$ cat src/rtl/alu_issue_stage.sv
// alu_issue_stage: execute-side issue/writeback stage around a combinational ALU.
// Instructions enter over valid/ready, read operands from an internal register
// file (with E/W forwarding), sit in E while the ALU works, and retire via W.
module alu_issue_stage #(
    parameter int          DATA_W     = 16,
    parameter int          NREGS      = 8,
    parameter int          RADDR_W    = 3,
    parameter int          MUL_LAT    = 2,
    parameter logic [3:0]  ALU_OP_MUL = 4'd5
) (
    input  logic               clk,
    input  logic               rst_n,
    // Handshake: an instruction transfers on a rising edge where in_valid and
    // in_ready are both 1 and flush is 0. in_ready never depends on in_valid.
    input  logic               in_valid,
    output logic               in_ready,
    input  logic [3:0]         in_op,
    input  logic [RADDR_W-1:0] in_rd,
    input  logic [RADDR_W-1:0] in_ra,
    input  logic [RADDR_W-1:0] in_rb,
    input  logic               in_use_imm,
    input  logic [DATA_W-1:0]  in_imm,
    input  logic               in_wen,
    input  logic               flush,
    output logic [DATA_W-1:0]  alu_a,
    output logic [DATA_W-1:0]  alu_b,
    output logic [3:0]         alu_op,
    input  logic [DATA_W-1:0]  alu_result,
    output logic               wb_valid,
    output logic               wb_we,
    output logic [RADDR_W-1:0] wb_rd,
    output logic [DATA_W-1:0]  wb_data,
    input  logic [RADDR_W-1:0] dbg_raddr,
    output logic [DATA_W-1:0]  dbg_rdata
);

    localparam int CNT_W = (MUL_LAT > 1) ? $clog2(MUL_LAT) : 1;
    localparam logic [CNT_W-1:0] CNT_LAST = CNT_W'(MUL_LAT - 1);

    // E stage
    logic               e_valid_q, e_valid_d;
    logic [3:0]         e_op_q, e_op_d;
    logic [DATA_W-1:0]  e_a_q, e_a_d;
    logic [DATA_W-1:0]  e_b_q, e_b_d;
    logic [RADDR_W-1:0] e_rd_q, e_rd_d;
    logic               e_wen_q, e_wen_d;
    logic [CNT_W-1:0]   mul_cnt_q, mul_cnt_d;
    // W stage
    logic               w_valid_q, w_valid_d;
    logic               w_wen_q, w_wen_d;
    logic [RADDR_W-1:0] w_rd_q, w_rd_d;
    logic [DATA_W-1:0]  w_data_q, w_data_d;
    // Register file
    logic [DATA_W-1:0]  regs_q [NREGS];
    logic [DATA_W-1:0]  regs_d [NREGS];

    logic e_is_mul, e_done, accept;
    logic [DATA_W-1:0] opnd_a, opnd_b;

    // Operand source selection: r0, then E result completing now, then W, then array.
    function automatic logic [DATA_W-1:0] read_src(
        input logic [RADDR_W-1:0] addr,
        input logic               e_fwd,
        input logic [RADDR_W-1:0] e_rd,
        input logic [DATA_W-1:0]  e_res,
        input logic               w_fwd,
        input logic [RADDR_W-1:0] w_rd,
        input logic [DATA_W-1:0]  w_data,
        input logic [DATA_W-1:0]  arr
    );
        if (addr == '0)                 return '0;
        else if (e_fwd && e_rd == addr) return e_res;
        else if (w_fwd && w_rd == addr) return w_data;
        else                            return arr;
    endfunction

    // Stall / completion / acceptance decode and operand reads.
    always_comb begin
        e_is_mul = (e_op_q == ALU_OP_MUL);
        e_done   = e_valid_q && (!e_is_mul || mul_cnt_q == CNT_LAST);
        // Held low in reset so nothing is offered a transfer it cannot make.
        in_ready = rst_n && !(e_valid_q && e_is_mul && mul_cnt_q != CNT_LAST);
        accept   = in_valid && in_ready && !flush;
        opnd_a   = read_src(in_ra, e_done && e_wen_q, e_rd_q, alu_result,
                            w_valid_q && w_wen_q, w_rd_q, w_data_q, regs_q[in_ra]);
        opnd_b   = in_use_imm ? in_imm
                 : read_src(in_rb, e_done && e_wen_q, e_rd_q, alu_result,
                            w_valid_q && w_wen_q, w_rd_q, w_data_q, regs_q[in_rb]);
    end

    // Next-state for E, the MUL counter, W and the register array.
    always_comb begin
        e_valid_d = e_valid_q;
        e_op_d    = e_op_q;
        e_a_d     = e_a_q;
        e_b_d     = e_b_q;
        e_rd_d    = e_rd_q;
        e_wen_d   = e_wen_q;
        mul_cnt_d = mul_cnt_q;
        w_valid_d = 1'b0;
        w_wen_d   = w_wen_q;
        w_rd_d    = w_rd_q;
        w_data_d  = w_data_q;
        regs_d    = regs_q;

        // A flushed E never reaches W, even if it would complete this cycle.
        if (e_done && !flush) begin
            w_valid_d = 1'b1;
            w_wen_d   = e_wen_q;
            w_rd_d    = e_rd_q;
            w_data_d  = alu_result;
        end

        if (flush) begin
            e_valid_d = 1'b0;
            mul_cnt_d = '0;
        end else if (accept) begin
            e_valid_d = 1'b1;
            e_op_d    = in_op;
            e_a_d     = opnd_a;
            e_b_d     = opnd_b;
            e_rd_d    = in_rd;
            e_wen_d   = in_wen;
            mul_cnt_d = '0;
        end else if (e_done) begin
            // Operands stay on the ALU inputs; only the valid drops.
            e_valid_d = 1'b0;
            mul_cnt_d = '0;
        end else if (e_valid_q && e_is_mul) begin
            mul_cnt_d = mul_cnt_q + 1'b1;
        end

        if (w_valid_q && w_wen_q && w_rd_q != '0) begin
            regs_d[w_rd_q] = w_data_q;
        end
    end

    // State registers with asynchronous active-low reset.
    always_ff @(posedge clk or negedge rst_n) begin
        if (!rst_n) begin
            e_valid_q <= 1'b0;
            e_op_q    <= '0;
            e_a_q     <= '0;
            e_b_q     <= '0;
            e_rd_q    <= '0;
            e_wen_q   <= 1'b0;
            mul_cnt_q <= '0;
            w_valid_q <= 1'b0;
            w_wen_q   <= 1'b0;
            w_rd_q    <= '0;
            w_data_q  <= '0;
            for (int i = 0; i < NREGS; i++) regs_q[i] <= '0;
        end else begin
            e_valid_q <= e_valid_d;
            e_op_q    <= e_op_d;
            e_a_q     <= e_a_d;
            e_b_q     <= e_b_d;
            e_rd_q    <= e_rd_d;
            e_wen_q   <= e_wen_d;
            mul_cnt_q <= mul_cnt_d;
            w_valid_q <= w_valid_d;
            w_wen_q   <= w_wen_d;
            w_rd_q    <= w_rd_d;
            w_data_q  <= w_data_d;
            for (int i = 0; i < NREGS; i++) regs_q[i] <= regs_d[i];
        end
    end

    // Output wiring; debug port reads the array without forwarding.
    always_comb begin
        alu_a     = e_a_q;
        alu_b     = e_b_q;
        alu_op    = e_op_q;
        wb_valid  = w_valid_q;
        wb_we     = w_valid_q && w_wen_q;
        wb_rd     = w_rd_q;
        wb_data   = w_data_q;
        dbg_rdata = regs_q[dbg_raddr];
    end

endmodule

$ cat config.mk
export PLATFORM = asap7
export DESIGN_NAME = alu_issue_stage
export DESIGN_NICKNAME = d
export VERILOG_FILES = /design/src/rtl/alu_issue_stage.sv
export SDC_FILE = /design/constraint.sdc
export NUM_CORES = 1
export LEC_CHECK = 0
export BUFFER_PORTS_ARGS = -buffer_cell BUFx2_ASAP7_75t_R
export CORE_UTILIZATION = 41
export CORNER = BC
export DETAILED_ROUTE_END_ITERATION = 8
export SYNTH_ARGS = -nofsm -noshare
export SYNTH_HDL_FRONTEND = slang
export SYNTH_SLANG_ARGS = --single-unit
export TNS_END_PERCENT = 1
$ cat constraint.sdc
# times in ps, capacitances in fF
create_clock -name clk -period 280 [get_ports clk]
set_input_delay 14 -clock clk [delete_from_list [all_inputs] [get_ports clk]]
set_output_delay 14 -clock clk [all_outputs]
set_load 0.5 [all_outputs]
==> results.md, run 1 <==
* Status: finished, final reports clean
* Pwr dens at 20000 nW/um^2
* M3 WL at 2270 microns
* Yosys warns at 1
* Routed wl M4 at between 600 and 700 microns
* Synth Cell Area at 174 sq um
* CTS Sinks at 175
* Root Driver: BUFx4
* Final Max Tran Viols at 0
* Max Clock Skew at 4.81 ps
* Seq/Total Area, Yosys at between 30% and 40%
* Crit path max fanout at 32
* Ports at around 130
* First-pass GRT wire length at 7390 microns
* Crit-path leading delay family: compound AO/OA/AOI/OAI gates
* Die ar. at approximately 510 sq um
* Rel. slew slack at between 20% and 30%
* H-tree levels at 4
* Routed WL per cell at 2.67 microns
* Minimum clock period at approximately 260 ps
* Mapped Cells at roughly 1400
* Pleak at between 100 and 150 nW
* Drt drc at 0
* CTS buffer count at 17
* Hold/Removal Path Class: primary input to flop
* # Max-Cap Violations at 0
* CP bufs+invs at 2
* Die H at between 20 and 25 microns
* Detailed-route via count at between 10000 and 15000
* Max Root-Sink Buffers at 2
* F_max at approximately 3800 MHz
* Final Power at a little over 0.004 W
* Avg Inst Size Synth at around 0.13 sq um
* Worst-path clk slew at around 15 ps
* Worst Tran Pin Value at around 250 ps
* Gpl congestion at 0.613
* Number of synthesized register bits at 175
* Crit start category: flop
* Final WL at approximately 5000 microns
* Vias in the first global route at around 12000
* CTS tree: built
* Antenna cells at 0
* Asr flop ratio synth at 100%
* Initial Util at just over 40%
* Largest net degree at the start of global routing at 113
* Worst-Skew Late Latency at approximately 66 ps
* DRT Pass-1 Iters at 4
* Worst hold start: alu_result[5]
* Primary FF master, synth: DFFASRHQNx1
* Worst path slowest cell: DFFASRHQNx1
* Hold Vio Cnt, Final at 0
* Die width at about 23 microns
* Distinct cell type count after synthesis at 28
* Routed length on M2 at ~2000 microns
* Worst setup EP type: flop
* Final setup vio count at 0
* Final critical-path share of the clock period at 92.8%
* Layout cell share with drive strength beyond 1 at between 30% and 40%
* Worst path cell trace: XNOR2x1 -> OR4x1 -> BUFx6f -> OA211x2 -> OA21x2 -> OA22x2 -> BUFx2
* Num rows at 76
* Vias per inst at just under 8
* CP Data Arrival Time at ~320 ps
* Peak VDD IR at around 5.9 mV
* Postcts setup bufs at 0
* Port-buffer cells at between 100 and 150
* Slowest Stage Delay on Critical Path at 64 ps
* Critical Path Start: wb_rd[0]
* Post-route ant nets at 0
* Area Overhead vs Synth at 17.6%
* Iter 0 DRT Violations at slightly below 400
* Post-place instance area at 189 sq um
* Core Footprint at roughly 420 sq um
* DPL Wire Length at approximately 3500 microns
* Fin area at 205 sq um
* Final #Nets at 1783
* RSZ-0062 raised after global routing: no
* Setup CP Type: flop to flop
* Worst Path Required at approximately 340 ps
* Total track usage at a little under an eighth
* TNS Setup at 0 ps
* Worst r2r src: wb_rd[0]
* GRT overflow at 0
flip-flops by register name (all words and copies together), names as in the netlist:
register,cells
alu_b,16
alu_op,4
wb_valid,1
w_wen_q,1
mul_cnt_q,1
e_rd_q,3
regs_q,112
wb_rd,3
wb_data,16
alu_a,16
e_wen_q,1
e_valid_q,1
cell usage after synthesis, types with 7 or more instances:
cell / instances / area [sq um]
AND2x2: 75 / 6.56
AO21x1: 131 / 11.5
AO221x1: 47 / 6.85
AO32x1: 16 / 1.87
BUFx2: 105 / 7.65
BUFx3: 21 / 1.84
DFFASRHQNx1: 175 / 66.3
INVx1: 141 / 6.17
NAND2x1: 173 / 15.1
NOR2x1: 70 / 6.12
OA211x2: 83 / 9.68
OA21x2: 167 / 17.0
OA22x2: 15 / 2.19
OAI21x1: 63 / 7.35
OR3x1: 36 / 3.15
XNOR2x1: 7 / 1.22
report_power, final:
group          switching, W  internal (W)  total [W]
clock              0.000375      0.000406   0.000780
combinational      0.000716      0.000945    0.00166
sequential         0.000375       0.00128    0.00165
total               0.00147       0.00263    0.00409
area by class of cell:
cell class	count	area (sq um)
clock buffer	23	4.01
tap	152	4.43
clock inverter	8	0.714
tie	175	7.65
multi-input combinational	907	91.5
sequential	175	66.3
fill	2299	218
inverter	144	6.34
timing repair buffer	309	23.7
worst register-to-register path: cells and delay by family (launching register included):
kind	cells	stage delay [ps]
XOR/XNOR	1	24
buffers and inverters	2	31
AO/OA/AOI/OAI	3	107
flip-flops	1	64
AND/OR/NAND/NOR	1	30
cells in the final DEF, fill, tap and decap left out, types with 3 or more instances in the layout:
master and n:
AND2x2 75, AND3x1 5, AO21x1 131, AO221x1 47, AO32x1 16, AOI21x1 4
BUFx10 16, BUFx2 274, BUFx3 28, BUFx6f 10, DFFASRHQNx1 175, INVx1 141
INVx2 3, INVx4 5, NAND2x1 173, NOR2x1 70, OA211x2 83, OA21x2 167
OA22x2 15, OAI21x1 63, OR3x1 36, OR4x1 4, TIEHIx1 175, XNOR2x1 7
XNOR2x2 5
routing by layer:
layer / share of wire, % / vias up / GRT usage, %
M1: - / 5174 / -
M3: 45 / 1123 / 22.0
M2: 40 / 8186 / 30.6
M5: 1.6 / 2 / 1.76
M7: 0 / - / 0
M6: 0 / 0 / 0
M4: 13 / 92 / 3.40
timing repair:
item | CTS | global route
resized for setup | 0 | 0
setup endpoints to repair | 0 | 0
hold buffers | 142 | 2
endpoints found under the hold margin | 89 | 2
stage by stage:
step / worst slack, ps / hold WS [ps] / std cells / util, %
final: 20.1 / 2.49 / 1893 / 48.5
after global routing: 24.5 / 0.0328 / 1893 / 48.5
after CTS: 35.5 / 0.303 / 1891 / 48.4
after detailed placement: 48.5 / 20.9 / 1718 / 44.9
after global placement: 53.2 / 20.7 / 1718 / 44.9
after floorplan: 69.0 / -2.90 / 1530 / -
path summary, 6_finish.rpt:
| kind | end | slack (ps) | cells past startpoint |
|---|---|---|---|
| max in group asynchronous | regs_q[0] | 94 | 8 |
| max reg2reg | alu_b[11] | 20 | 7 |
| max | alu_b[11] | 20 | 7 |
| min in group asynchronous | mul_cnt_q | 9 | 6 |
| min reg2reg | w_wen_q | 40 | 1 |
| min | alu_b[5] | 2 | 5 |
kinds of logic after synthesis:
family / count (synthesis) / share of synthesized area, %
AO/OA/AOI/OAI: 527 / 32.8
XOR/XNOR: 12 / 1.16
buffers and inverters: 273 / 9.31
flip-flops: 175 / 38.1
other: 1 / 0.0251
AND/OR/NAND/NOR: 368 / 18.6
Note: power is estimated with default switching activity, not from simulation.
==> run 2, diff against run 1 <==
Settings changed: BUFFER_PORTS_ARGS -buffer_cell BUFx2_ASAP7_75t_R to -buffer_cell BUFx4_ASAP7_75t_R.
==> results.md, run 2 (synthesis gave the netlist of run 1 again) <==
* Worst Tran Pin Value at 280 ps (was 248 ps)
* Minimum clock period at 249 ps (was 260 ps)
* R2R Setup Slk at 31 ps (was 20 ps)
* First-pass GRT wire length at 7500 microns (was 7390 microns)
* Peak VDD IR at 4.93 mV (was 5.92 mV)
* Port-buffer cells at 127 (unchanged)
* Worst r2r src: mul_cnt_q (was wb_rd[0])
* Gpl congestion at 0.588 (was 0.613)
* Max Root-Sink Buffers at 2 (unchanged)
* H-tree levels at 4 (unchanged)
* CTS buffer count at 17 (unchanged)
* CTS tree: built (unchanged)
* Setup CP Type: flop to flop (unchanged)
* Reg power frac at 38.9% (was 40.3%)
* Final setup vio count at 0 (unchanged)
* Clock share of power at 20.8% (was 19.1%)
* TNS Setup at 0 ps (unchanged)
* Net Sw Frac at 34.3% (was 35.8%)
* RSZ-0062 raised after global routing: no (unchanged)
* Vias per inst at 7.82 (was 7.70)
* Multi-input combinational cell area at 91.5 sq um (unchanged)
* Largest reg by FF count: regs_q (unchanged)
* M3 WL at 2330 microns (was 2270 microns)
* Postcts setup bufs at 0 (unchanged)
* Root Driver: BUFx4 (unchanged)
* Ports at 128 (unchanged)
* Post-place instance area at 193 sq um (was 189 sq um)
* Routed length on M2 at 2010 microns (was 2040 microns)
* Pwr dens at 20500 nW/um^2 (was 20000 nW/um^2)
* Iter 0 DRT Violations at 448 (was 387)
* Crit start category: flop (unchanged)
* Register Area at 66.3 sq um (unchanged)
* Vias in the first global route at 12400 (was 12300)
* Max Clock Skew at 5.88 ps (was 4.81 ps)
* Area Overhead vs Synth at 19.3% (was 17.6%)
* Rel. slew slack at 12.5% (was 22.4%)
* Crit path max fanout at 44 (was 32)
* CP Data Arrival Time at 299 ps (was 321 ps)
* Worst-path clk slew at 13 ps (was 15 ps)
* Final Max Tran Viols at 0 (unchanged)
* Layout cell share with drive strength beyond 1 at 39.0% (was 39.7%)
* Switching power total at 0.00146 W (was 0.00147 W)
* Most frequent cells in the layout: 175 x DFFASRHQNx1, 175 x TIEHIx1, 173 x NAND2x1 (was 274 x BUFx2, 175 x DFFASRHQNx1, 175 x TIEHIx1)
* Die ar. at 511 sq um (unchanged)
* # Max-Cap Violations at 0 (unchanged)
* DPL Wire Length at 3420 microns (was 3530 microns)
* GRT overflow at 0 (unchanged)
* Total track usage at 12.0% (was 11.8%)
* Hold/Removal Path Class: primary input to async pin (was primary input to flop)
* Initial Util at 41.2% (unchanged)
* Num rows at 76 (unchanged)
* Post-route ant nets at 0 (unchanged)
* F_max at 4020 MHz (was 3850 MHz)
* Combinational fraction of design power at 40.3% (was 40.6%)
* Largest net degree at the start of global routing at 84 (was 113)
* Detailed-route via count at 14600 (about the same)
* Final WL at 5120 microns (was 5050 microns)
* Worst-Skew Late Latency at 67 ps (was 66 ps)
* Pleak at 108 nW (was 104 nW)
* Fillers at 2302 (was 2299)
* Critical Path Start: mul_cnt_q (was wb_rd[0])
* Die H at 22.6 microns (unchanged)
* Core Footprint at 422 sq um (unchanged)
* Status: finished, final reports clean (unchanged)
* Worst setup EP type: flop (unchanged)
* Final #Nets at 1762 (was 1783)
* Final critical-path share of the clock period at 88.8% (was 92.8%)
* Drt drc at 0 (unchanged)
* Routed wl M4 at 662 microns (was 648 microns)
* Worst Path Required at 331 ps (was 341 ps)
* Max FFs per register at 112 (unchanged)
* DRT Pass-1 Iters at 4 (unchanged)
* Routed WL per cell at 2.73 microns (was 2.67 microns)
* Hold Slack at 1.45 ps (was 2.49 ps)
* CTS Sinks at 175 (unchanged)
* Antenna cells at 0 (unchanged)
* Fin area at 208 sq um (was 205 sq um)
* Power Internal at 0.00279 W (was 0.00263 W)
* Die width at 22.6 microns (unchanged)
* Hold Vio Cnt, Final at 0 (unchanged)
-- run 2: cell types whose count changed in the layout (fill, tap and decap cells not counted) --
cell	delta
INVx3	+2
BUFx4	+126
BUFx2	-146
BUFx6f	+3
BUFx12	+5
INVx5	-1
BUFx3	-6
INVx4	-3
-- run 2: power groups by stage --
stage	clock [W]	combinational (W)	sequential [W]
after CTS	0.000891	0.00171	0.00165
after global placement	0	0.00165	0.00166
final	0.000885	0.00171	0.00165
after floorplan	0	0.00140	0.00154
after detailed placement	0	0.00166	0.00166
after global routing	0.000921	0.00179	0.00167
-- run 2: final cells by class --
type	instances	area share (%)
inverters	144	3.05
clock inverters	6	0.239
tie cells	175	3.68
clock buffers	26	2.42
well taps	152	2.13
multi-input cells	907	44.0
repair buffers	288	12.5
flip-flops and latches	175	31.9
-- run 2: final timing paths --
check,end,cells past startpoint
setup / recovery,alu_b[0],8
hold / removal,alu_op[2],5
setup reg to reg,alu_b[0],8
hold reg to reg,w_wen_q,1
max in group asynchronous,regs_q[109],5
min in group clk,e_wen_q,5
-- run 2: repair_timing --
action | 4_1_cts | 5_1_grt
hold buffers | 122 | 4
resized for setup | 0 | 0
hold endpoints to repair | 94 | 7
-- run 2: worst max-delay path, cell delays in order, from the launching register on --
cell	delay [ps]
DFFASRHQNx1	49
NAND2x1	8
OR5x1	48
NAND2x1	16
BUFx3	40
AO21x1	21
BUFx2	13
OA22x2	16
BUFx2	12
-- run 2: metrics by stage --
stage               cells  total power, W  worst slack (ps)  utilization, %
floorplan            1530         0.00294              69.0               -
global placement     1715         0.00331              48.5            45.7
detailed placement   1715         0.00332              47.6            45.7
CTS                  1869         0.00424              32.5            49.1
global route         1873         0.00438              25.5            49.2
finish               1873         0.00425              31.4            49.2
-- run 2: per-layer routing --
metal | up-vias | track usage (%)
M7 | - | 0
M6 | 0 | 0
M5 | 2 | 2.55
M4 | 116 | 3.53
M3 | 1141 | 22.5
M2 | 8252 | 30.5
M1 | 5133 | -
==> run 3, diff against run 2 <==
Settings changed: CORE_MARGIN set to 1.5, SETUP_SLACK_MARGIN set to 30.0.
Clock period 280 ps to 211 ps, I/O delays scaled along.
==> results.md, run 3 (synthesis gave the netlist of run 1 again) <==
* TNS Setup at -31.9 ps (was 0 ps)
* Setup CP Type: flop to flop (unchanged)
* Register Area at 66.3 sq um (unchanged)
* Initial Util at 41.8% (was 41.2%)
* Largest net degree at the start of global routing at 100 (was 84)
* R2R depth at 6 (was 8)
* GR Util M4 at 2.92% (was 3.53%)
* Pwr dens at 26000 nW/um^2 (was 20500 nW/um^2)
* PnR worst setup slack at -4.15 ps (was 31.4 ps)
* Fin area at 223 sq um (was 208 sq um)
* Worst path slowest cell: DFFASRHQNx1 (unchanged)
* Drt drc at 0 (unchanged)
* Final Power at 0.00581 W (was 0.00425 W)
* Worst Tran Pin Value at 156 ps (was 280 ps)
* Port-buffer cells at 127 (unchanged)
* Die H at 23.6 microns (was 22.6 microns)
* Ports at 128 (unchanged)
* Crit path max fanout at 21 (was 44)
* Hold/Removal Path Class: primary input to flop (was primary input to async pin)
* Slowest Stage Delay on Critical Path at 54 ps (was 49 ps)
* Die width at 23.6 microns (was 22.6 microns)
* R2R Setup Slk at -4 ps (was 31 ps)
* Max Root-Sink Buffers at 2 (unchanged)
* DPL Wire Length at 3690 microns (was 3420 microns)
* CP Data Arrival Time at 275 ps (was 299 ps)
* WHS Path Cells at 4
* Minimum clock period at 215 ps (was 249 ps)
* CTS buffer count at 17 (unchanged)
* Max FFs per register at 112 (unchanged)
* CTS Sinks at 175 (unchanged)
* Most frequent cells in the layout: 175 x DFFASRHQNx1, 175 x TIEHIx1, 167 x OA21x2 (was 175 x DFFASRHQNx1, 175 x TIEHIx1, 173 x NAND2x1)
* DRT Pass-1 Iters at 5 (was 4)
* Root Driver: BUFx4 (unchanged)
* Routed WL per cell at 2.61 microns (was 2.73 microns)
* Post-place instance area at 198 sq um (was 193 sq um)
* Crit start category: flop (unchanged)
* Status: finished with violations (was finished, final reports clean)
* Global Route M2 Usage at 30.1% (was 30.5%)
* Gpl congestion at 0.610 (was 0.588)
* Fillers at 2100 (was 2302)
* Worst path cell trace: XNOR2x1 -> OR4x1 -> BUFx6f -> OA211x2 -> OR3x1 -> AO32x1 (was NAND2x1 -> OR5x1 -> NAND2x1 -> BUFx3 -> AO21x1 -> BUFx2 -> OA22x2 -> BUFx2)
* Layout cell share with drive strength beyond 1 at 46.8% (was 39.0%)
* First-pass GRT wire length at 7540 microns (was 7500 microns)
* Pleak at 127 nW (was 108 nW)
* Final Max Tran Viols at 0 (unchanged)
* CP bufs+invs at 1 (was 3)
* Worst-Skew Late Latency at 66 ps (was 67 ps)
* # Max-Cap Violations at 0 (unchanged)
* Final WL at 5050 microns (was 5120 microns)
* Iter 0 DRT Violations at 442 (was 448)
* Core Footprint at 417 sq um (was 422 sq um)
* Worst hold endpoint: alu_b[4]
* Die ar. at 557 sq um (was 511 sq um)
* Post-route ant nets at 0 (unchanged)
* Worst reg2reg path endpoint: alu_a[6] (was alu_b[0])
* Failing checks: setup timing
* Final critical-path share of the clock period at 102% (was 88.8%)
* Worst Path Required at 271 ps (was 331 ps)
* Worst setup EP type: flop (unchanged)
* CTS tree: built (unchanged)
* Max Clock Skew at 4.52 ps (was 5.88 ps)
* Rel. slew slack at 51.2% (was 12.5%)
* M3 Use GR at 18.1% (was 22.5%)
* Antenna cells at 0 (unchanged)
* Vias per inst at 7.59 (was 7.82)
* Final #Nets at 1826 (was 1762)
* Total track usage at 10.8% (was 12.0%)
* Worst r2r src: wb_rd[2] (was mul_cnt_q)
* Vias in the first global route at 12600 (was 12400)
* Final setup vio count at 18 (was 0)
* Worst hold start: in_use_imm
* Largest reg by FF count: regs_q (unchanged)
* H-tree levels at 4 (unchanged)
* Detailed-route via count at 14700 (was 14600)
* Worst-path clk slew at 14 ps (was 13 ps)
* F_max at 4650 MHz (was 4020 MHz)
* Pre-CTS setup slack at 3.30 ps (was 47.6 ps)
* Area Overhead vs Synth at 28.3% (was 19.3%)
* Hold Vio Cnt, Final at 0 (unchanged)
* Crit-path leading delay family: compound AO/OA/AOI/OAI gates (was simple AND/OR/NAND/NOR gates)
* Multi-input combinational cell area at 96.9 sq um (was 91.5 sq um)
* Num rows at 75 (was 76)
* Peak VDD IR at 6.86 mV (was 4.93 mV)
* RSZ-0062 raised after global routing: yes (was no)
* GRT overflow at 0 (unchanged)
* GRT busiest layer: M2 (unchanged)
==> run 3: how the worst max path moves through the flow <==
stage / startpoint / end / slack (ps) / cells past startpoint
2_1_floorplan: e_rd_q[2] / alu_b[10] / 11 / 7
3_3_place_gp: wb_rd[0] / alu_b[10] / 6 / 6
3_5_place_dp: wb_rd[0] / alu_b[9] / 3 / 6
4_1_cts: alu_op[3] / in_ready / -7 / 6
5_1_grt: alu_op[3] / in_ready / -9 / 6
6_report: wb_rd[2] / alu_a[6] / -4 / 6
==> run 3: per-stage QoR <==
step	utilization [%]	std cells	hold slack [ps]
finish	53.6	1935	4.69
global route	53.6	1935	1.61
CTS	53.4	1934	0.845
detailed placement	47.5	1756	20.6
global placement	47.5	1756	20.5
floorplan	-	1530	-6.35
==> run 3: layout make-up <==
cell class,instances,area share (%)
multi-input cells,907,43.4
flip-flops and latches,175,29.7
repair buffers,352,15.8
tie cells,175,3.43
inverters,144,3.12
well taps,150,1.96
clock buffers,20,1.68
clock inverters,12,0.921
==> run 3: tightest hold or removal path, stage by stage <==
cell and delay, ps:
BUFx2 11, BUFx4 25, AO21x1 19, OA22x2 17
==> run 3: repair_timing <==
item / in CTS / in global routing
cloned: 0 / 0
pin swaps: 177 / 88
hold endpoints to repair: 163 / 0
endpoints found under the setup margin: 206 / 208
gates resized for setup: 209 / 14
setup buffers: 6 / 1
hold buffers: 140 / 0
==> run 3: metal layers <==
| layer | part of all wire (%) | wire [microns] |
|---|---|---|
| M2 | 44 | 2240 |
| M3 | 42 | 2130 |
| M4 | 11 | 577 |
| M5 | 1.9 | 96 |
| M6 | 0 | 0 |
| M7 | 0 | 0 |
==> run 3: power breakdown <==
group | total, W | leakage (nW) | internal (W) | switching (W)
Combinational | 0.00247 | 103 | 0.00144 | 0.00103
Clock | 0.00108 | 4.49 | 0.000536 | 0.000544
Sequential | 0.00226 | 19.8 | 0.00169 | 0.000570
